This design was run with a modified .lib file in place of the original IHP SG13G2 PDK's. Gate delays, capacitances and power were changed (see the excerpt below), so these are not the results of the original IHP SG13G2. The PDK's .lef, .gds and wire RC files are unchanged.

**config.mk**
```make
export PLATFORM = ihp-sg13g2
export DESIGN_NAME = mips_cpu_bus_mem_access
export DESIGN_NICKNAME = d
export VERILOG_FILES = /design/src/rtl/mips_cpu_bus_pkg.sv /design/src/rtl/mips_cpu_bus_load_align.sv /design/src/rtl/mips_cpu_bus_mem_access.sv
export SDC_FILE = /design/constraint.sdc
export NUM_CORES = 1
export LEC_CHECK = 0
export BUFFER_PORTS_ARGS = -buffer_cell sg13g2_buf_4
export CORE_MARGIN = 30
export CORE_UTILIZATION = 30
export CTS_BUF_LIST = sg13g2_buf_8
export DETAILED_ROUTE_END_ITERATION = 16
export LIB_FILES = /design/modified/sg13g2_stdcell_typ_1p20V_25C.lib
export PLACE_DENSITY_LB_ADDON = 0.08
export SETUP_SLACK_MARGIN = 0.5
export SYNTH_ARGS = -nofsm -noshare
export SYNTH_HDL_FRONTEND = slang
export SYNTH_SLANG_ARGS = --single-unit
```
**constraint.sdc**
```tcl
create_clock -name clk -period 6.1 [get_ports clk]
set_input_delay 1.22 -clock clk [delete_from_list [all_inputs] [get_ports clk]]
set_output_delay 1.22 -clock clk [all_outputs]
set_load 0.02 [all_outputs]
```
**src/rtl/mips_cpu_bus_pkg.sv**
```systemverilog
// Shared types for the MIPS load/store bus unit.
// Holds the load/store type encodings, the access FSM state and the
// byteenable constants used by mips_cpu_bus_mem_access.
package mips_cpu_bus_pkg;

  typedef enum logic [2:0] {
    LT_LW  = 3'd0,
    LT_LB  = 3'd1,
    LT_LBU = 3'd2,
    LT_LH  = 3'd3,
    LT_LHU = 3'd4,
    LT_LWL = 3'd5,
    LT_LWR = 3'd6
  } load_type_t;

  typedef enum logic [1:0] {
    ST_SW = 2'd0,
    ST_SB = 2'd1,
    ST_SH = 2'd2
  } store_type_t;

  typedef enum logic [1:0] {
    S_IDLE   = 2'd0,
    S_ACCESS = 2'd1,
    S_DONE   = 2'd2
  } mem_state_t;

  localparam logic [3:0] BE_WORD    = 4'b1111;
  localparam logic [3:0] BE_HALF_LO = 4'b0011;
  localparam logic [3:0] BE_HALF_HI = 4'b1100;

endpackage

```
**src/rtl/mips_cpu_bus_load_align.sv**
```systemverilog
// Load data alignment / extension (purely combinational).
// Ports:
//   i_readdata     32  bus word as read (lane k = byte at word address + k)
//   i_rt_old       32  current rt value, merged by LWL/LWR
//   i_load_type     3  load_type_t encoding
//   i_b             2  byte offset of the effective address
//   o_load_result  32  register-file write value
module mips_cpu_bus_load_align
  import mips_cpu_bus_pkg::*;
(
  input  logic [31:0] i_readdata,
  input  logic [31:0] i_rt_old,
  input  logic [2:0]  i_load_type,
  input  logic [1:0]  i_b,
  output logic [31:0] o_load_result
);

  logic [5:0]  w_rsh;     // 8*b
  logic [5:0]  w_lsh;     // 8*(3-b)
  logic [5:0]  w_keep_sh; // 8*(b+1): rt_old bits LWL keeps = 32 - that
  logic [7:0]  w_byte;
  logic [15:0] w_half;

  always_comb begin
    w_rsh     = {1'b0, i_b, 3'b000};
    w_lsh     = {1'b0, ~i_b, 3'b000};
    w_keep_sh = 6'd32 - w_lsh;
    w_byte    = 8'(i_readdata >> w_rsh);
    w_half    = i_b[1] ? i_readdata[31:16] : i_readdata[15:0];
    case (load_type_t'(i_load_type))
      LT_LB:   o_load_result = {{24{w_byte[7]}}, w_byte};
      LT_LBU:  o_load_result = {24'h0, w_byte};
      LT_LH:   o_load_result = {{16{w_half[15]}}, w_half};
      LT_LHU:  o_load_result = {16'h0, w_half};
      // Shift amount 32 (b=3) yields an all-zero keep mask.
      LT_LWL:  o_load_result = (i_readdata << w_lsh) |
                               (i_rt_old & (32'hFFFF_FFFF >> w_keep_sh));
      LT_LWR:  o_load_result = (i_readdata >> w_rsh) |
                               (i_rt_old & ~(32'hFFFF_FFFF >> w_rsh));
      default: o_load_result = i_readdata;
    endcase
  end

endmodule

```
**src/rtl/mips_cpu_bus_mem_access.sv**
```systemverilog
// Load/store unit: one Avalon-style read or write per request.
// Optional macro: MEM_ALIGN_CHECK_EN adds the misaligned output and
// suppresses the bus cycle for misaligned LW/SW/LH/LHU/SH.
// Ports:
//   clk, reset (async, active high)
//   start, load, store, load_type, store_type, eff_addr, store_data, rt_old
//                       request from the sequencer, sampled in IDLE only
//   busy, done, load_result   status / result (result held until next start)
//   address, read, write, writedata, byteenable, waitrequest, readdata
//                       Avalon data master
//   misaligned          (MEM_ALIGN_CHECK_EN only) valid with done
// DATA_W must be 32.
module mips_cpu_bus_mem_access
  import mips_cpu_bus_pkg::*;
#(
  parameter int ADDR_W = 32,
  parameter int DATA_W = 32
) (
  input  logic              clk,
  input  logic              reset,
  input  logic              start,
  input  logic              load,
  input  logic              store,
  input  logic [2:0]        load_type,
  input  logic [1:0]        store_type,
  input  logic [ADDR_W-1:0] eff_addr,
  input  logic [DATA_W-1:0] store_data,
  input  logic [DATA_W-1:0] rt_old,
  output logic              busy,
  output logic              done,
  output logic [DATA_W-1:0] load_result,
  output logic [ADDR_W-1:0] address,
  output logic              read,
  output logic              write,
  output logic [DATA_W-1:0] writedata,
  output logic [3:0]        byteenable,
  input  logic              waitrequest,
  input  logic [DATA_W-1:0] readdata
`ifdef MEM_ALIGN_CHECK_EN
  ,
  output logic              misaligned
`endif
);

  mem_state_t        r_state, w_next;
  logic              r_is_load;
  logic [2:0]        r_load_type;
  logic [1:0]        r_b;
  logic [DATA_W-1:0] r_rt_old, r_load_result, r_writedata;
  logic [ADDR_W-1:0] r_address;
  logic [3:0]        r_byteenable;

  logic [1:0]        w_b;
  logic [3:0]        w_be;
  logic [DATA_W-1:0] w_wdata, w_align;
  logic              w_misal, w_access;

  assign w_b = eff_addr[1:0];

  // Request decode, evaluated on the raw inputs while IDLE. Load wins over store.
  always_comb begin
    w_be    = BE_WORD;
    w_wdata = store_data;
    w_misal = 1'b0;
    if (load) begin
      case (load_type_t'(load_type))
        LT_LB, LT_LBU: w_be = 4'b0001 << w_b;
        LT_LH, LT_LHU: begin
          w_be = w_b[1] ? BE_HALF_HI : BE_HALF_LO;
`ifdef MEM_ALIGN_CHECK_EN
          w_misal = w_b[0];
`endif
        end
        LT_LWL, LT_LWR: w_be = BE_WORD;
        default: begin
          w_be = BE_WORD;
`ifdef MEM_ALIGN_CHECK_EN
          w_misal = (w_b != 2'b00);
`endif
        end
      endcase
    end else if (store) begin
      case (store_type_t'(store_type))
        ST_SB: begin
          w_be    = 4'b0001 << w_b;
          w_wdata = {4{store_data[7:0]}};
        end
        ST_SH: begin
          w_be    = w_b[1] ? BE_HALF_HI : BE_HALF_LO;
          w_wdata = {2{store_data[15:0]}};
`ifdef MEM_ALIGN_CHECK_EN
          w_misal = w_b[0];
`endif
        end
        default: begin
          w_be = BE_WORD;
`ifdef MEM_ALIGN_CHECK_EN
          w_misal = (w_b != 2'b00);
`endif
        end
      endcase
    end
    w_access = (load | store) & ~w_misal;
  end

  always_ff @(posedge clk or posedge reset) begin
    if (reset) r_state <= S_IDLE;
    else       r_state <= w_next;
  end

  // Strobes come straight from state so an async reset drops them at once.
  always_comb begin
    w_next = r_state;
    busy   = 1'b0;
    done   = 1'b0;
    read   = 1'b0;
    write  = 1'b0;
    case (r_state)
      S_IDLE: if (start) w_next = w_access ? S_ACCESS : S_DONE;
      S_ACCESS: begin
        busy  = 1'b1;
        read  = r_is_load;
        write = ~r_is_load;
        if (!waitrequest) w_next = S_DONE;
      end
      S_DONE: begin
        busy   = 1'b1;
        done   = 1'b1;
        w_next = S_IDLE;
      end
      default: w_next = S_IDLE;
    endcase
  end

  always_ff @(posedge clk or posedge reset) begin
    if (reset) begin
      r_is_load     <= 1'b0;
      r_load_type   <= 3'd0;
      r_b           <= 2'd0;
      r_rt_old      <= '0;
      r_load_result <= '0;
      r_writedata   <= '0;
      r_address     <= '0;
      r_byteenable  <= 4'b0000;
    end else begin
      if (r_state == S_IDLE && start && w_access) begin
        r_is_load    <= load;
        r_load_type  <= load_type;
        r_b          <= w_b;
        r_rt_old     <= rt_old;
        r_writedata  <= w_wdata;
        r_address    <= {eff_addr[ADDR_W-1:2], 2'b00};
        r_byteenable <= w_be;
      end
      if (r_state == S_ACCESS && !waitrequest && r_is_load)
        r_load_result <= w_align;
    end
  end

`ifdef MEM_ALIGN_CHECK_EN
  logic r_misaligned;
  always_ff @(posedge clk or posedge reset) begin
    if (reset)                          r_misaligned <= 1'b0;
    else if (r_state == S_IDLE && start) r_misaligned <= w_misal;
  end
  assign misaligned = r_misaligned;
`endif

  mips_cpu_bus_load_align u_align (
    .i_readdata    (readdata),
    .i_rt_old      (r_rt_old),
    .i_load_type   (r_load_type),
    .i_b           (r_b),
    .o_load_result (w_align)
  );

  assign load_result = r_load_result;
  assign address     = r_address;
  assign writedata   = r_writedata;
  assign byteenable  = r_byteenable;

endmodule

```
**ihp-sg13g2_excerpts/config.mk**
```make
# Excerpt of ihp-sg13g2/config.mk
# A value set with ?= is a default, which the design's own settings replace.
export DONT_USE_CELLS += \
sg13g2_lgcp_1 \
sg13g2_sighold \
sg13g2_slgcp_1 \
sg13g2_dfrbp_2
export IO_PLACER_V ?= Metal2
export IO_PLACER_H ?= Metal3
export MIN_ROUTING_LAYER    ?= Metal2
export MAX_ROUTING_LAYER    ?= Metal5
```
**ihp-sg13g2_excerpts/tech.lef**
```lef
# Excerpt of ihp-sg13g2/lef/sg13g2_tech.lef
LAYER Metal1
  TYPE ROUTING ;
  DIRECTION HORIZONTAL ;
  PITCH 0.42 ;
  WIDTH 0.16 ;
END Metal1
LAYER Metal2
  TYPE ROUTING ;
  DIRECTION VERTICAL ;
  PITCH 0.48 ;
  WIDTH 0.20 ;
END Metal2
LAYER Metal3
  TYPE ROUTING ;
  DIRECTION HORIZONTAL ;
  PITCH 0.42 ;
  WIDTH 0.20 ;
END Metal3
LAYER Metal4
  TYPE ROUTING ;
  DIRECTION VERTICAL ;
  PITCH 0.48 ;
  WIDTH 0.20 ;
END Metal4
LAYER Metal5
  TYPE ROUTING ;
  DIRECTION HORIZONTAL ;
  PITCH 0.42 ;
  WIDTH 0.20 ;
END Metal5
# Excerpt of ihp-sg13g2/lef/sg13g2_stdcell.lef
SITE CoreSite
  CLASS CORE ;
  SIZE 0.48 BY 3.78 ;
END CoreSite
```
**ihp-sg13g2_excerpts/setRC.tcl**
```tcl
# Excerpt of ihp-sg13g2/setRC.tcl
# kohm/um and pF/um, for estimates until the routed wires are extracted.
set_layer_rc -layer Metal2 -resistance 2.53519E-03 -capacitance 1.69121E-04
set_layer_rc -layer Metal3 -resistance 1.54329E-03 -capacitance 1.82832E-04
set_layer_rc -layer Metal4 -resistance 6.31424E-04 -capacitance 1.66454E-04
set_layer_rc -layer Metal5 -resistance 6.84051E-04 -capacitance 8.57431E-05
set_wire_rc -signal -resistance 2.07259E-03 -capacitance 1.73072E-04
set_wire_rc -clock -resistance 2.48603E-03 -capacitance 1.44812E-04
```
**ihp-sg13g2_excerpts/modified/cells.lib**
```liberty
/* Modified .lib (not the original IHP SG13G2 values) */
/* An excerpt, not the whole library; the values are the modified ones that the flow read. Cells:
   for some kinds of gate, the type with the most instances after synthesis (run 1). It also covers
   part of the worst setup path after layout (run 1). Delay tables are given for some arcs of that
   path, cut to the rows and columns near its slews and loads. Of an arc's conditions, only those
   that set its delay on the path are kept. Further tables are examples, with their first few index
   points only. Everything else is left out. */
/* /design/modified/sg13g2_stdcell_typ_1p20V_25C.lib (modified) */
library (sg13g2_stdcell_typ_1p20V_25C) {
  delay_model : table_lookup;
  capacitive_load_unit (1,pf);
  leakage_power_unit : "1pW";
  time_unit : "1ns";
  voltage_unit : "1V";
  input_threshold_pct_fall : 50;
  input_threshold_pct_rise : 50;
  nom_voltage : 1.2;
  output_threshold_pct_fall : 50;
  output_threshold_pct_rise : 50;
  slew_lower_threshold_pct_fall : 20;
  slew_lower_threshold_pct_rise : 20;
  slew_upper_threshold_pct_fall : 80;
  slew_upper_threshold_pct_rise : 80;
  power_lut_template (POWER_7x7ds1) {
    variable_1 : input_transition_time;
    variable_2 : total_output_net_capacitance;
  }
  lu_table_template (TIMING_DELAY_7x7ds1) {
    variable_1 : input_net_transition;
    variable_2 : total_output_net_capacitance;
  }
  power_lut_template (passive_POWER_7x1ds1) {
    variable_1 : input_transition_time;
  }
  cell (sg13g2_a22oi_1) {
    area : 10.8486;
    cell_leakage_power : 74.9871;
    pin (Y) {
      direction : "output";
      function : "!((A1*A2)+(B1*B2))";
      timing () {
        related_pin : "A1";
        timing_sense : negative_unate;
        timing_type : combinational;
        cell_rise (TIMING_DELAY_7x7ds1) {
          index_1 ("0.0186, 0.0966");
          index_2 ("0.001, 0.0234");
          values ( \
            "0.0643496, 0.220804", \
            "0.0976133, 0.260439" \
          );
        }
      }
      internal_power () {
        related_pin : "B2";
        rise_power (POWER_7x7ds1) {
          index_1 ("0.0186, 0.0966, 0.174");
          index_2 ("0.001, 0.0234");
          values ( \
            "0.00388742, 0.0042545", \
            "0.00348961, 0.00391481", \
            "0.00356833, 0.00388565" \
          );
        }
      }
    }
    pin (A1) {
      direction : "input";
      capacitance : 0.00356915;
    }
    pin (A2) {
      direction : "input";
      capacitance : 0.00356004;
    }
    pin (B1) {
      direction : "input";
      capacitance : 0.00349355;
    }
    pin (B2) {
      direction : "input";
      capacitance : 0.0034677;
    }
  }
  cell (sg13g2_and2_1) {
    area : 9.072;
    cell_leakage_power : 83.9421;
    pin (X) {
      direction : "output";
      function : "(A*B)";
      timing () {
        related_pin : "A";
        timing_sense : positive_unate;
        timing_type : combinational;
        cell_rise (TIMING_DELAY_7x7ds1) {
          index_1 ("0.0186, 0.0966");
          index_2 ("0.001, 0.0234, 0.039");
          values ( \
            "0.0709383, 0.144538, 0.1913", \
            "0.105381, 0.180022, 0.226703" \
          );
        }
      }
    }
    pin (A) {
      direction : "input";
      capacitance : 0.00246628;
    }
    pin (B) {
      direction : "input";
      capacitance : 0.00246004;
    }
  }
  cell (sg13g2_buf_1) {
    area : 7.2576;
    pin (X) {
      direction : "output";
      function : "A";
      timing () {
        related_pin : "A";
        timing_sense : positive_unate;
        timing_type : combinational;
        cell_rise (TIMING_DELAY_7x7ds1) {
          index_1 ("0.0966, 0.174, 0.3294");
          index_2 ("0.0234, 0.039, 0.0648");
          values ( \
            "0.158182, 0.204448, 0.280571", \
            "0.181026, 0.227204, 0.303456", \
            "0.214866, 0.260957, 0.336865" \
          );
        }
      }
    }
    pin (A) {
      direction : "input";
      capacitance : 0.00258026;
    }
  }
  cell (sg13g2_buf_2) {
    area : 9.072;
    cell_leakage_power : 101.665;
    pin (X) {
      direction : "output";
      function : "A";
    }
    pin (A) {
      direction : "input";
      capacitance : 0.00298596;
    }
  }
  cell (sg13g2_buf_4) {
    area : 14.5152;
    pin (X) {
      direction : "output";
      function : "A";
      timing () {
        related_pin : "A";
        timing_sense : positive_unate;
        timing_type : combinational;
        cell_rise (TIMING_DELAY_7x7ds1) {
          index_1 ("0.0186, 0.0966");
          index_2 ("0.001, 0.0936");
          values ( \
            "0.0751145, 0.15526", \
            "0.119316, 0.200715" \
          );
        }
      }
    }
    pin (A) {
      direction : "input";
      capacitance : 0.00422045;
    }
  }
  cell (sg13g2_dfrbpq_1) {
    area : 48.9888;
    cell_leakage_power : 265.468;
    pin (Q) {
      direction : "output";
      function : "IQ";
      timing () {
        related_pin : "CLK";
        timing_sense : non_unate;
        timing_type : rising_edge;
        cell_rise (TIMING_DELAY_7x7ds1) {
          index_1 ("0.0186, 0.0966");
          index_2 ("0.001, 0.0234, 0.039");
          values ( \
            "0.221963, 0.31461, 0.376118", \
            "0.275314, 0.368777, 0.43045" \
          );
        }
      }
    }
    pin (CLK) {
      direction : "input";
      capacitance : 0.00337901;
      internal_power () {
        rise_power (passive_POWER_7x1ds1) {
          index_1 ("0.0186, 0.0966");
          values ( \
            "0.0169016, 0.0163106" \
          );
        }
      }
    }
    pin (D) {
      direction : "input";
      capacitance : 0.00173194;
    }
    pin (RESET_B) {
      direction : "input";
      capacitance : 0.00620573;
    }
    ff (IQ,IQN) {
      clear : "RESET_B'";
      clocked_on : "CLK";
      next_state : "D";
    }
  }
  cell (sg13g2_inv_1) {
    area : 5.4432;
    cell_leakage_power : 27.0914;
    pin (Y) {
      direction : "output";
      function : "!(A)";
      timing () {
        related_pin : "A";
        timing_sense : negative_unate;
        timing_type : combinational;
        cell_fall (TIMING_DELAY_7x7ds1) {
          index_1 ("0.0186, 0.0966");
          index_2 ("0.001, 0.0234, 0.039");
          values ( \
            "0.0264455, 0.0959571, 0.141789", \
            "0.05278, 0.156741, 0.206791" \
          );
        }
      }
    }
    pin (A) {
      direction : "input";
      capacitance : 0.00229396;
    }
  }
  cell (sg13g2_mux2_1) {
    area : 18.144;
    cell_leakage_power : 96.0722;
    pin (X) {
      direction : "output";
      function : "(!S*A0)+(S*A1)";
      timing () {
        related_pin : "S";
        timing_sense : negative_unate;
        timing_type : combinational;
        when : "(A0 * !A1)";
        cell_fall (TIMING_DELAY_7x7ds1) {
          index_1 ("0.174, 0.3294");
          index_2 ("0.001, 0.0234");
          values ( \
            "0.212593, 0.285068", \
            "0.24616, 0.318739" \
          );
        }
      }
      internal_power () {
        related_pin : "S";
        rise_power (POWER_7x7ds1) {
          index_1 ("0.0186, 0.0966, 0.174");
          index_2 ("0.001, 0.0234, 0.039");
          values ( \
            "0.0106198, 0.0110651, 0.0110973", \
            "0.010513, 0.0109357, 0.011004", \
            "0.0104764, 0.0108163, 0.0108884" \
          );
        }
      }
    }
    pin (A0) {
      direction : "input";
      capacitance : 0.00275274;
    }
    pin (A1) {
      direction : "input";
      capacitance : 0.00285576;
    }
    pin (S) {
      direction : "input";
      capacitance : 0.00499981;
    }
  }
  cell (sg13g2_nand2_1) {
    area : 7.2576;
    cell_leakage_power : 47.9349;
    pin (Y) {
      direction : "output";
      function : "!(A*B)";
      timing () {
        related_pin : "A";
        timing_sense : negative_unate;
        timing_type : combinational;
        cell_rise (TIMING_DELAY_7x7ds1) {
          index_1 ("0.0186, 0.0966");
          index_2 ("0.001, 0.0234");
          values ( \
            "0.0306693, 0.117261", \
            "0.0590026, 0.174843" \
          );
        }
      }
    }
    pin (A) {
      direction : "input";
      capacitance : 0.00349198;
    }
    pin (B) {
      direction : "input";
      capacitance : 0.00360353;
    }
  }
  cell (sg13g2_nor2_1) {
    area : 7.2576;
    cell_leakage_power : 50.5833;
    pin (Y) {
      direction : "output";
      function : "!(A+B)";
    }
    pin (A) {
      direction : "input";
      capacitance : 0.00258458;
    }
    pin (B) {
      direction : "input";
      capacitance : 0.0024812;
    }
  }
  cell (sg13g2_nor4_2) {
    area : 21.7728;
    pin (Y) {
      direction : "output";
      function : "!(A+B+C+D)";
      timing () {
        related_pin : "C";
        timing_sense : negative_unate;
        timing_type : combinational;
        cell_rise (TIMING_DELAY_7x7ds1) {
          index_1 ("0.0186, 0.0966, 0.174");
          index_2 ("0.001, 0.0468");
          values ( \
            "0.111617, 0.447137", \
            "0.140501, 0.479007", \
            "0.159918, 0.508639" \
          );
        }
      }
    }
    pin (A) {
      direction : "input";
      capacitance : 0.00489505;
    }
    pin (B) {
      direction : "input";
      capacitance : 0.00485959;
    }
    pin (C) {
      direction : "input";
      capacitance : 0.00482125;
    }
    pin (D) {
      direction : "input";
      capacitance : 0.00470387;
    }
  }
  cell (sg13g2_o21ai_1) {
    area : 9.072;
    cell_leakage_power : 50.656;
    pin (Y) {
      direction : "output";
      function : "!((A1+A2)*B1)";
      timing () {
        related_pin : "A1";
        timing_sense : negative_unate;
        timing_type : combinational;
        cell_rise (TIMING_DELAY_7x7ds1) {
          index_1 ("0.0186, 0.0966, 0.174");
          index_2 ("0.001, 0.0234");
          values ( \
            "0.0969202, 0.324259", \
            "0.138255, 0.371246", \
            "0.165132, 0.411459" \
          );
        }
      }
    }
    pin (A1) {
      direction : "input";
      capacitance : 0.00414701;
    }
    pin (A2) {
      direction : "input";
      capacitance : 0.00410894;
    }
    pin (B1) {
      direction : "input";
      capacitance : 0.00394784;
    }
  }
  cell (sg13g2_or2_1) {
    area : 9.072;
    cell_leakage_power : 48.2559;
    pin (X) {
      direction : "output";
      function : "(A+B)";
      timing () {
        related_pin : "A";
        timing_sense : positive_unate;
        timing_type : combinational;
        cell_rise (TIMING_DELAY_7x7ds1) {
          index_1 ("0.0186, 0.0966, 0.174");
          index_2 ("0.001, 0.0234");
          values ( \
            "0.0653854, 0.141916", \
            "0.108495, 0.185632", \
            "0.136297, 0.214442" \
          );
        }
      }
    }
    pin (A) {
      direction : "input";
      capacitance : 0.00219719;
    }
    pin (B) {
      direction : "input";
      capacitance : 0.00204444;
    }
  }
  cell (sg13g2_tielo) {
    area : 7.2576;
    cell_leakage_power : 41.0721;
    pin (L_LO) {
      direction : "output";
      function : "0";
    }
  }
  cell (sg13g2_xnor2_1) {
    area : 14.5152;
    cell_leakage_power : 128.546;
    pin (Y) {
      direction : "output";
      function : "!(A^B)";
      timing () {
        related_pin : "A";
        timing_sense : non_unate;
        timing_type : combinational;
        cell_rise (TIMING_DELAY_7x7ds1) {
          index_1 ("0.0186, 0.0966, 0.174");
          index_2 ("0.001, 0.0234");
          values ( \
            "0.0826821, 0.283351", \
            "0.124545, 0.332246", \
            "0.150552, 0.374478" \
          );
        }
      }
    }
    pin (A) {
      direction : "input";
      capacitance : 0.00489096;
    }
    pin (B) {
      direction : "input";
      capacitance : 0.00442683;
    }
  }
}
```
(results with the modified .lib)
### Cells and area after synthesis (run 1), for the excerpt's cell types

Cells by type:

| library cell | count | area (um^2) |
|---|---|---|
| mux2_1 | 147 | 2667.2 |
| dfrbpq_1 | 138 | 6760.5 |
| inv_1 | 70 | 381.0 |
| a22oi_1 | 67 | 726.9 |
| nor2_1 | 45 | 326.6 |
| nand2_1 | 38 | 275.8 |
| o21ai_1 | 36 | 326.6 |
| buf_2 | 27 | 244.9 |
| buf_1 | 22 | 159.7 |
| buf_4 | 10 | 145.2 |
| and2_1 | 10 | 90.7 |
| or2_1 | 3 | 27.2 |
| nor4_2 | 1 | 21.8 |
| xnor2_1 | 1 | 14.5 |
| tielo | 1 | 7.3 |
| types not in the excerpt (16) | 169 | 1877.9 |
| all cells | 785 | 14053.6 |

### Worst setup path after layout (run 1), arc by arc

Extracted parasitics: loads include the wires, and delays are computed at the effective capacitance, not at the whole load.

| start of the path | value |
|---|---|
| path type | input-to-reg |
| input arrival | 1.2200 ns |

Arcs:

| library cell | timing arc | edge in and out | wire delay to the input (ns) | input slew (ns) | load capacitance (pF) | arc delay (ns) |
|---|---|---|---|---|---|---|
| buf_4 | A to X | rise to rise | 0.0001 | 0.0002 | 0.0238 | 0.0842 |
| inv_1 | A to Y | rise to fall | 0.0001 | 0.0410 | 0.0062 | 0.0526 |
| nor4_2 | C to Y | fall to rise | 0.0000 | 0.0382 | 0.0244 | 0.2905 |
| buf_1 | A to X | rise to rise | 0.0003 | 0.3112 | 0.0516 | 0.2936 |
| buf_1 | A to X | rise to rise | 0.0013 | 0.2284 | 0.0404 | 0.2427 |
| buf_1 | A to X | rise to rise | 0.0003 | 0.1807 | 0.0414 | 0.2356 |
| buf_1 | A to X | rise to rise | 0.0001 | 0.1844 | 0.0363 | 0.2210 |
| buf_1 | A to X | rise to rise | 0.0007 | 0.1630 | 0.0522 | 0.2623 |
| mux2_1 | S to X | rise to fall | 0.0011 | 0.2303 | 0.0024 | 0.2292 |

| end of the path | value |
|---|---|
| arrival time | 3.1358 ns |
| data required time | 6.2818 ns |
| setup slack | 3.1461 ns |

(results with the modified .lib)
==> out/results.tsv, run 1 <==
metric	value	unit
run_status	finished, violations left	
violations	max-fanout violations	
fill_cells	2918	
wl_metal2	19800	um
grt_use_metal3	13.6	%
h-tree-depth	5	
syn_inst	785	
synth-seq-area-share	48.1	%
final_common_cell	buf_4	
dr.first_iter.drc_count	303	
fin_nets	1230	
crit_type	in -> reg	
rrSetupSlack	3.80	ns
max_stage_delay	0.29	ns
holdPathEnd	writedata[30]	
max_slew.worst_pin.slew	0.793	ns
antenna_cells	0	
netlist_area	0.0141	mm^2
wire_per_inst	38.7	um
drc	0	
place_inst	1040	
min_from	writedata[30]	
period_needed	2.95	ns
hold_class	reg -> reg	
port_buffers	240	
slew_headroom	68.4	%
cts_root_buffer	buf_8	
worstSetupEndpointType	flip-flop	
arrival	3.14	ns
drv_fanout	1	
ios	243	
clockBufferDepth	3	
skew	0.0143	ns
numCtsBuffers	49	
final-hold-violation-count	0	
multi_input_area	0.00619	mm^2
power.leakage	1280	nW
worstHoldPathCells	2	
die_w	276	um
first_pass_iters	4	
ys_warn_count	1	
grt_pass1_vias	7520	
cts.reportedPaths.clkPinSlew	0.03	ns
postSynthAreaPerCell	17.9	um^2
stdcell_count	1099	
irDropWorstVdd	10.7	mV
wl_metal4	477	um
p_per_area	298	mW/mm^2
grt_overflow	0	
rows	57	
setup_tns	0	ns
worstReg2RegEnd	address[29]	
antenna_left	0	
drive_gt1_share	28.2	%
r2r_start	r_state[0]	
rsz0062_at_grt	false	
cts_tree	built	
grt_util_metal4	0	%
cpMostUsedCell	buf_1	
die_area	0.0764	mm^2
drv_slew	0	
cts_resized	0	
post_drt_via_cell_ratio	5.96	
seq_area	0.00676	mm^2
cts.sinks	138	
ys_types	31	
worst_r2r_path_depth	7	
grt.total_usage	7.30	%
path_max_fanout	8	
hold_buffers	0	
grtUsagemetal2	15.7	%
ys_seq_elements	138	
grt_max_degree	17	
cp.buffers_inverters	7	
clock_latency	0.35	ns
grt_first_pass_wirelength	60400	um
dp_hpwl	35200	um
critPathRequiredTime	6.28	ns
gp_congestion	0.583	
start_kind	input pin	
worstPathCellList	buf_4, inv_1, nor4_2, buf_1, buf_1, buf_1, buf_1, buf_1, mux2_1	
antenna_found_initial	0	
cpLargestDelayFamily	buffers and inverters	
core	0.0465	mm^2
wl_metal3	22200	um
min_period_over_period	48.4	%
grt.busiest_layer	Metal2	
synthToLayoutAreaGrowth	32.6	%
cp_slowest_cell	nor4_2	
start_util	30.2	%
fmax	339	MHz
drv_cap	0	
mostFrequentLayoutCells	buf_4 (240), mux2_1 (147), dfrbpq_1 (138), buf_1 (80), inv_1 (70)	
setup_violations	0	
cts_setup_buffers	0	
num_vias	6555	
nWellTaps	0	
die_y	276	um
wl	42500	um
-- layout make-up --
class,count,area share [%]
Sequential cell,138,36.3
Multi-Input combinational cell,509,33.2
Timing Repair Buffer,320,21.8
Clock buffer,49,6.20
Inverter,71,2.08
Clock inverter,10,0.389
Tie cell,2,0.0779
-- where the power goes --
part	switching, W	internal [W]	total [W]
Sequential	0.000173	0.00262	0.00279
Combinational	0.000750	0.000906	0.00166
Clock	0.000355	0.000762	0.00112
-- worst reg2reg max path: cells and delay by family, from the launching register on --
family | cells | stage delay, ns
flops | 1 | 0.31
simple gates | 1 | 0.35
mux | 1 | 0.23
buf+inv | 5 | 1.25
-- worst max path at each step --
| stage | slack [ns] | end | start | depth (start not counted) |
|---|---|---|---|---|
| 2_1_floorplan | 0.53 | address[10] | reset | 1 |
| 3_3_place_gp | 2.77 | address[29] | start | 9 |
| 3_5_place_dp | 2.72 | address[29] | start | 9 |
| 4_1_cts | 3.11 | address[29] | start | 9 |
| 5_1_grt | 3.05 | address[20] | start | 9 |
| 6_report | 3.15 | address[29] | start | 9 |
-- cell families after synthesis --
logic type / Yosys count / share of synthesized area, %
AOI/OAI and AO/OA: 169 / 13.1
xor gates and xnor gates: 1 / 0.103
buffers and inverters: 137 / 7.85
DFF: 138 / 48.1
muxes: 147 / 19.0
other: 1 / 0.0516
and+or+nand+nor: 192 / 11.9
-- synth_stat cells --
master | number | area share [%]
nor2_2 | 2 | 0.15
a21oi_1 | 30 | 1.9
buf_4 | 10 | 1.0
or2_1 | 3 | 0.19
inv_2 | 1 | 0.052
nor2b_2 | 2 | 0.18
nor4_2 | 1 | 0.15
tielo | 1 | 0.052
nand2b_1 | 30 | 1.9
o21ai_1 | 36 | 2.3
mux2_1 | 147 | 19
a21oi_2 | 1 | 0.10
inv_1 | 70 | 2.7
nor2_1 | 45 | 2.3
a21o_1 | 7 | 0.63
and2_1 | 10 | 0.65
buf_1 | 22 | 1.1
nand2_1 | 38 | 2.0
buf_2 | 27 | 1.7
nand3_1 | 33 | 2.1
a22oi_1 | 67 | 5.2
nor3_2 | 2 | 0.23
buf_8 | 7 | 1.2
nand3b_1 | 8 | 0.72
nor2b_1 | 11 | 0.71
nor3_1 | 4 | 0.26
and3_1 | 1 | 0.090
nand2_2 | 2 | 0.15
a221oi_1 | 28 | 2.9
dfrbpq_1 | 138 | 48
xnor2_1 | 1 | 0.10
-- metrics by stage --
step	util [%]	area [um^2]	power [W]	worst slack (ns)	hold WS [ns]
2_1_floorplan	-	14100	0.00382	0.528	0.399
3_3_place_gp	37.4	17400	0.00449	2.77	0.419
3_5_place_dp	37.4	17400	0.00449	2.72	0.419
4_1_cts	40.1	18600	0.00561	3.11	0.435
5_1_grt	40.1	18600	0.00579	3.05	0.440
6_report	40.1	18600	0.00556	3.15	0.426
-- metal layers --
| metal | vias to the layer above | part of all wire [%] |
|---|---|---|
| Metal1 | 3493 | - |
| Metal2 | 2999 | 47 |
| Metal3 | 63 | 52 |
| Metal4 | 0 | 1.1 |
| Metal5 | - | 0 |
-- registers in the layout, indices dropped and copies added, names as in the netlist --
register,count
byteenable,4
r_state,2
writedata,32
r_b,2
r_is_load,1
r_rt_old,32
address,30
load_result,32
r_load_type,3
No activity file was read; power rests on OpenSTA's default activity.
==> run 2, diff against run 1 <==
--- a/config.mk
+++ b/config.mk
@@ -5,6 +5,7 @@
 export SDC_FILE = /design/constraint.sdc
 export NUM_CORES = 1
 export LEC_CHECK = 0
+export ABC_AREA = 1
 export BUFFER_PORTS_ARGS = -buffer_cell sg13g2_buf_4
 export CORE_MARGIN = 30
 export CORE_UTILIZATION = 30
==> constraint.sdc (replaced) <==
create_clock -name clk -period 2.6 [get_ports clk]
set_input_delay 0.52 -clock clk [delete_from_list [all_inputs] [get_ports clk]]
set_output_delay 0.52 -clock clk [all_outputs]
set_load 0.02 [all_outputs]
(results with the modified .lib)
==> run 2 against run 1 <==
The flow still finishes with violations (max-fanout violations). Via count rose by 19%. Final area rose by 6.0%. Worst setup slack got worse by 2.4 ns. Clock power rose by 130%. Non-clock buffer count rose by 30. Synthesized area rose by 6.7%. Clock skew fell by 0.0039 ns. Global-route usage rose by 0.12 points. Combinational power rose to 3.0 times the previous value. Critical path depth fell by 2. Highest routed layer unchanged. Critical endpoint is now address[31]. Utilization fell by 0.38 points. Synthesized cell count rose by 35%.
==> out/results.tsv, run 2 <==
metric	value	unit	change
drv_slew	0		unchanged
worstSetupEndpointType	flip-flop		
final_common_cell	nor2_1		
irDropWorstVdd	14.7	mV	+38%
period_needed	1.89	ns	
path_max_fanout	8		unchanged
core	0.0498	mm^2	+7.0%
dr.first_iter.drc_count	323		+6.6%
wl	45200	um	+6.3%
drv_fanout	1		unchanged
cts_tree	built		
wire_per_inst	32.2	um	-17%
postSynthAreaPerCell	14.2	um^2	-21%
grt_pass1_vias	8646		+15%
post-place-ws	0.426	ns	-2.30 ns
rows	59		+3.5%
numCtsBuffers	49		unchanged
worstPathCellList	inv_1, nand3_1, nor2_2, buf_1, buf_1, buf_1, mux2_1		
finalInstanceArea	0.0198	mm^2	+6.0%
max_stage_delay	0.30	ns	about the same
start_util	30.1	%	-0.066 points
synthToLayoutAreaGrowth	31.7	%	
skew	0.0104	ns	-0.00391 ns
p_per_area	735	mW/mm^2	+150%
cts.sinks	138		unchanged
port_buffers	240		unchanged
synthTopCellsByArea	dfrbpq_1 (45%), nor2_1 (15%), mux2_1 (7.4%)		
slew_headroom	79.2	%	+11 points
cp_slowest_cell	dfrbpq_1		
wl_metal4	1120	um	+140%
synth_commonest_cells	nor2_1 (312), dfrbpq_1 (138), nand2_1 (105)		
setup_tns	0	ns	unchanged
max_slew.worst_pin.slew	0.522	ns	-0.271 ns
post_dp_cell_area	0.0185	mm^2	+6.1%
grt_max_degree	17		unchanged
ys_warn_count	1		unchanged
drive_gt1_share	26.7	%	-1.6 points
yosysTopAreaCell	dfrbpq_1		
critPathRequiredTime	2.76	ns	-3.52 ns
first_pass_iters	4		unchanged
mostFrequentLayoutCells	nor2_1 (310), buf_4 (241), dfrbpq_1 (136), nand2_1 (105), buf_1 (104)		
start_kind	flip-flop		
ys_types	30		-3.2%
stdcell_count	1403		+28%
clockBufferDepth	3		unchanged
rsz0062_at_grt	false		
fin_nets	1534		+25%
setup_violations	0		unchanged
gp_congestion	0.569		-2.4%
top_layer	Metal4		
wl_metal3	22600	um	+2.0%
post_drt_via_cell_ratio	5.54		-7.1%
netlist_area	0.0150	mm^2	+6.7%
die_area	0.0804	mm^2	+5.2%
grt.total_usage	7.42	%	+0.12 points
place_inst	1341		+29%
antenna_left	0		unchanged
grt_first_pass_wirelength	65600	um	+8.6%
num_vias	7770		+19%
violations	max-fanout violations		
power.leakage	1360	nW	+6.1%
wl_metal2	21400	um	+8.0%
clock_latency	0.34	ns	about the same
hold_class	in -> reg		
nWellTaps	0		unchanged
final-hold-violation-count	0		unchanged
grt_overflow	0		unchanged
die_w	284	um	+2.6%
setup_slack	0.714	ns	-2.43 ns
hold_buffers	0		unchanged
h-tree-depth	5		unchanged
postLayoutCoreUtil	39.7	%	-0.38 points
antenna_cells	0		unchanged
cts_root_buffer	buf_8		
fill_cells	3283		+13%
fmax	530	MHz	
crit_type	reg -> reg		
drv_cap	0		unchanged
synth_top_cell_area_share	45.1	%	-3.0 points
syn_inst	1056		+35%
arrival	2.05	ns	-1.09 ns
min_period_over_period	72.5	%	
drc	0		unchanged
ios	243		unchanged
synth-seq-area-share	45.1	%	-3.0 points
cpMostUsedCell	buf_1		
dp_hpwl	38000	um	+8.0%
antenna_found_initial	0		unchanged
ys.flop_type	dfrbpq_1		
run_status	finished, violations left		
cts.reportedPaths.clkPinSlew	0.03	ns	about the same
synth.most_common_cell	nor2_1		
ys_seq_elements	138		unchanged
die_y	284	um	+2.6%
[run 2: cell count changes after synthesis, moves of 35 or more]
cell,before,now
mux2_1,147,61
nand2_1,38,105
nor2_2,2,37
a22oi_1,67,31
nor2_1,45,312
nor3_1,4,54
[run 2: metal layers]
metal / up-vias / GRT usage (%)
Metal1: 4121 / -
Metal2: 3534 / 16.5
Metal3: 115 / 13.3
Metal4: 0 / 0.154
Metal5: - / 0
[run 2: final timing paths]
kind | start | endpoint | slack (ns) | cells after the start
worst max-delay path | r_state[0] | address[31] | 0.71 | 7
worst min-delay path | eff_addr[22] | address[22] | 0.40 | 2
worst max register to register | r_state[0] | address[31] | 0.71 | 7
worst min register to register | writedata[10] | writedata[10] | 0.43 | 2
max in group asynchronous | reset | load_result[5] | 1.44 | 4
min in group asynchronous | reset | r_state[1] | 0.48 | 2
[run 2: metrics by stage]
| step | hold slack (ns) | total power, W |
|---|---|---|
| finish | 0.398 | 0.0145 |
| global route | 0.348 | 0.0152 |
| CTS | 0.360 | 0.0146 |
| detailed placement | 0.420 | 0.0120 |
| global placement | 0.414 | 0.0120 |
| floorplan | 0.399 | 0.0100 |
[run 2: cell families after synthesis]
logic type | synth area share, %
other | 0.0484
muxes | 7.38
DFF | 45.1
and+or+nand+nor | 31.2
AOI/OAI and AO/OA | 6.84
buffers and inverters | 9.47
[run 2: what timing repair did]
| item | 4_1_cts | 5_1_grt |
|---|---|---|
| endpoints found under the setup margin | 1 | 20 |
| resized for setup | 1 | 6 |
| cloned | 0 | 0 |
| pin swaps | 0 | 1 |
| setup buffers | 0 | 3 |
[run 2: critical path: cells and delay by family, from the launching register on]
kind          cells  cell delay, ns
flops             1            0.30
buf+inv           4            0.79
simple gates      2            0.36
mux               1            0.24
[run 2: area by class of cell]
cell class,count,area [um^2],share of cell area [%]
clock buffer,49,1160,5.85
clock inverter,10,72.6,0.367
inverter,101,619,3.13
multi-input combinational,753,6830,34.6
sequential,138,6760,34.2
tie,2,14.5,0.0735
timing repair buffer,350,4300,21.8
[run 2: power by group]
| part | switching (W) | internal (W) | total (W) |
|---|---|---|---|
| registers | 0.000454 | 0.00654 | 0.00700 |
| clock network | 0.000827 | 0.00179 | 0.00262 |
| logic | 0.00239 | 0.00252 | 0.00491 |
| total | 0.00367 | 0.0109 | 0.0145 |
==> run 3, diff against run 2 <==
==> constraint.sdc (replaced) <==
create_clock -name clk -period 1.91 [get_ports clk]
set_input_delay 0.382 -clock clk [delete_from_list [all_inputs] [get_ports clk]]
set_output_delay 0.382 -clock clk [all_outputs]
set_load 0.02 [all_outputs]
(results with the modified .lib)
==> run 3 against run 2 <==
The flow still finishes with violations (max-fanout violations). Non-clock buffer count up 86. Power up 51%. Wire length up 4.7%. Clock-buffer cell count unchanged. Largest cell class unchanged.
==> out/results.tsv, run 3 (same netlist as run 2, synthesis figures left out) <==
metric	value	unit	change
cpMostUsedCell	nor2_2		
run_status	finished, violations left		
dr.first_iter.drc_count	402		+24%
grt.total_usage	7.60	%	+0.18 points
rrSetupSlack	0.34	ns	-0.38 ns
power.net_switching	0.00551	W	+50%
antenna_found_initial	0		unchanged
ios	243		unchanged
antenna_left	0		unchanged
start_kind	flip-flop		
wl	47300	um	+4.7%
hold_class	in -> reg		
setup_tns	0	ns	unchanged
worstPathCellList	buf_1, buf_1, nand2_2, nor2_2, buf_2, nand2_2, and2_2, nor2_2, nor2_2, nor2_2		
setup_violations	0		unchanged
dp_hpwl	38500	um	+1.4%
arrival	1.75	ns	-0.30 ns
violations	max-fanout violations		
worstSetupEndpointType	flip-flop		
p_per_area	978	mW/mm^2	+33%
final_common_cell	buf_4		
cts.reportedPaths.clkPinSlew	0.03	ns	about the same
drv_cap	0		unchanged
max_slew.worst_pin.slew	0.283	ns	-0.239 ns
clock_latency	0.34	ns	about the same
period_needed	1.57	ns	-0.313 ns
num_vias	8189		+5.4%
irDropWorstVdd	18.5	mV	+26%
r2r_start	r_load_type[1]		
grt_pass1_vias	8917		+3.1%
clock_power_share	16.2	%	-1.8 points
path_max_fanout	8		unchanged
cp_slowest_cell	dfrbpq_2		
core	0.0498	mm^2	unchanged
cts_tree	built		
pwr-share-seq	43.4	%	-4.8 points
worst_r2r_path_depth	10		+3
grt_overflow	0		unchanged
cts.sinks	138		unchanged
p_int	0.0165	W	+52%
rsz0062_at_grt	true		
worstReg2RegEnd	load_result[29]		
rows	59		unchanged
wire_per_inst	31.8	um	-1.3%
antenna_cells	0		unchanged
crit_type	reg -> reg		
fin_nets	1620		+5.6%
first_pass_iters	7		+3
nWellTaps	0		unchanged
start_util	30.1	%	unchanged
cpLargestDelayFamily	simple AND/OR/NAND/NOR gates		
hold-worst-slack	0.253	ns	-0.145 ns
h-tree-depth	5		unchanged
fill_cells	3079		-6.2%
synthToLayoutAreaGrowth	50.0	%	
mostFrequentLayoutCells	buf_4 (252), nor2_1 (237), dfrbpq_1 (131), nor2_2 (112), inv_1 (88)		
drc	0		unchanged
drive_gt1_share	41.1	%	+14 points
min_period_over_period	82.4	%	+9.8 points
drv_fanout	1		unchanged
p_comb_share	40.4	%	+6.6 points
swShare	25.1	%	-0.21 points
fmax	635	MHz	+20%
max_stage_delay	0.31	ns	about the same
die_area	0.0804	mm^2	unchanged
hold_buffers	0		unchanged
min_from	rt_old[16]		
cts_root_buffer	buf_8		
numCtsBuffers	49		unchanged
die_y	284	um	unchanged
clockBufferDepth	3		unchanged
critPathRequiredTime	2.08	ns	-0.68 ns
final-hold-violation-count	0		unchanged
port_buffers	240		unchanged
power.leakage	1280	nW	-6.1%
holdPathEnd	r_rt_old[16]		
die_w	284	um	unchanged
gp_congestion	0.575		+0.93%
skew	0.0140	ns	+0.00360 ns
grt_max_degree	17		unchanged
cp.buffers_inverters	3		-1
post_drt_via_cell_ratio	5.50		-0.69%
worstHoldPathCells	3		+1
drv_slew	0		unchanged
slew_headroom	88.7	%	+9.5 points
grt_first_pass_wirelength	67600	um	+3.1%
-- run 3: cell types whose count changed in the layout (fill, tap and decap cells not counted), moves of 10 or more --
cell | previous run | this run
buf_16 | 0 | 22
buf_8 | 49 | 83
a21oi_2 | 0 | 10
a21oi_1 | 60 | 50
nor3_2 | 3 | 21
buf_1 | 104 | 83
nor3_1 | 53 | 35
nand2_1 | 105 | 87
buf_4 | 241 | 252
nor2_1 | 310 | 237
buf_2 | 5 | 45
nand2_2 | 10 | 28
nor2_2 | 39 | 112
-- run 3: metal layers --
metal / global-route usage [%] / vias up / wire length [um]
Metal5: 0 / - / 0
Metal3: 13.7 / 146 / 23300
Metal1: - / 4296 / -
Metal4: 0 / 0 / 828
Metal2: 17.0 / 3747 / 23200
-- run 3: worst register-to-register path, delay by kind of cell (launching register included) --
| family | cells | stage delay [ns] |
|---|---|---|
| and+or+nand+nor | 7 | 0.75 |
| buffers and inverters | 3 | 0.35 |
| DFF | 1 | 0.31 |
-- run 3: how the worst max path moves through the flow --
stage	start	endpoint	slack, ns	depth (start not counted)
global route	r_load_type[1]	load_result[26]	0.26	10
global placement	r_b[0]	load_result[8]	0.06	12
floorplan	r_state[1]	load_result[24]	0.52	12
CTS	r_load_type[1]	load_result[1]	0.41	9
finish	r_load_type[1]	load_result[29]	0.34	10
detailed placement	r_b[0]	load_result[8]	0.10	12
-- run 3: repair_timing --
item                       in CTS  in global routing
setup buffers                  39                 25
pin swaps                      35                 60
setup endpoints to repair     125                122
gates resized for setup       186                128
-- run 3: stage by stage --
| stage | setup slack (ns) | std cells | cell area (um^2) | power [W] | util (%) |
|---|---|---|---|---|---|
| global placement | 0.0601 | 1366 | 18800 | 0.0165 | 37.7 |
| floorplan | 0.517 | 1057 | 15000 | 0.0136 | - |
| detailed placement | 0.102 | 1366 | 18800 | 0.0165 | 37.7 |
| global route | 0.264 | 1489 | 22500 | 0.0229 | 45.2 |
| finish | 0.336 | 1489 | 22500 | 0.0220 | 45.2 |
| CTS | 0.407 | 1464 | 21200 | 0.0211 | 42.6 |
-- run 3: cell type report --
type                    count  area, um^2  area share [%]
multi-input cells         753        7360            32.7
flip-flops and latches    138        6770            30.1
repair buffers            436        6470            28.7
clock buffers              49        1160            5.14
inverters                 101         662            2.94
clock inverters            10        72.6           0.323
tie cells                   2        14.5          0.0645
-- run 3: power by group through the flow --
stage | Clock, W | Combinational, W | Sequential, W
floorplan | 0 | 0.00369 | 0.00992
global route | 0.00377 | 0.00949 | 0.00967
finish | 0.00357 | 0.00888 | 0.00954
global placement | 0 | 0.00693 | 0.00959
detailed placement | 0 | 0.00694 | 0.00956
CTS | 0.00363 | 0.00791 | 0.00956
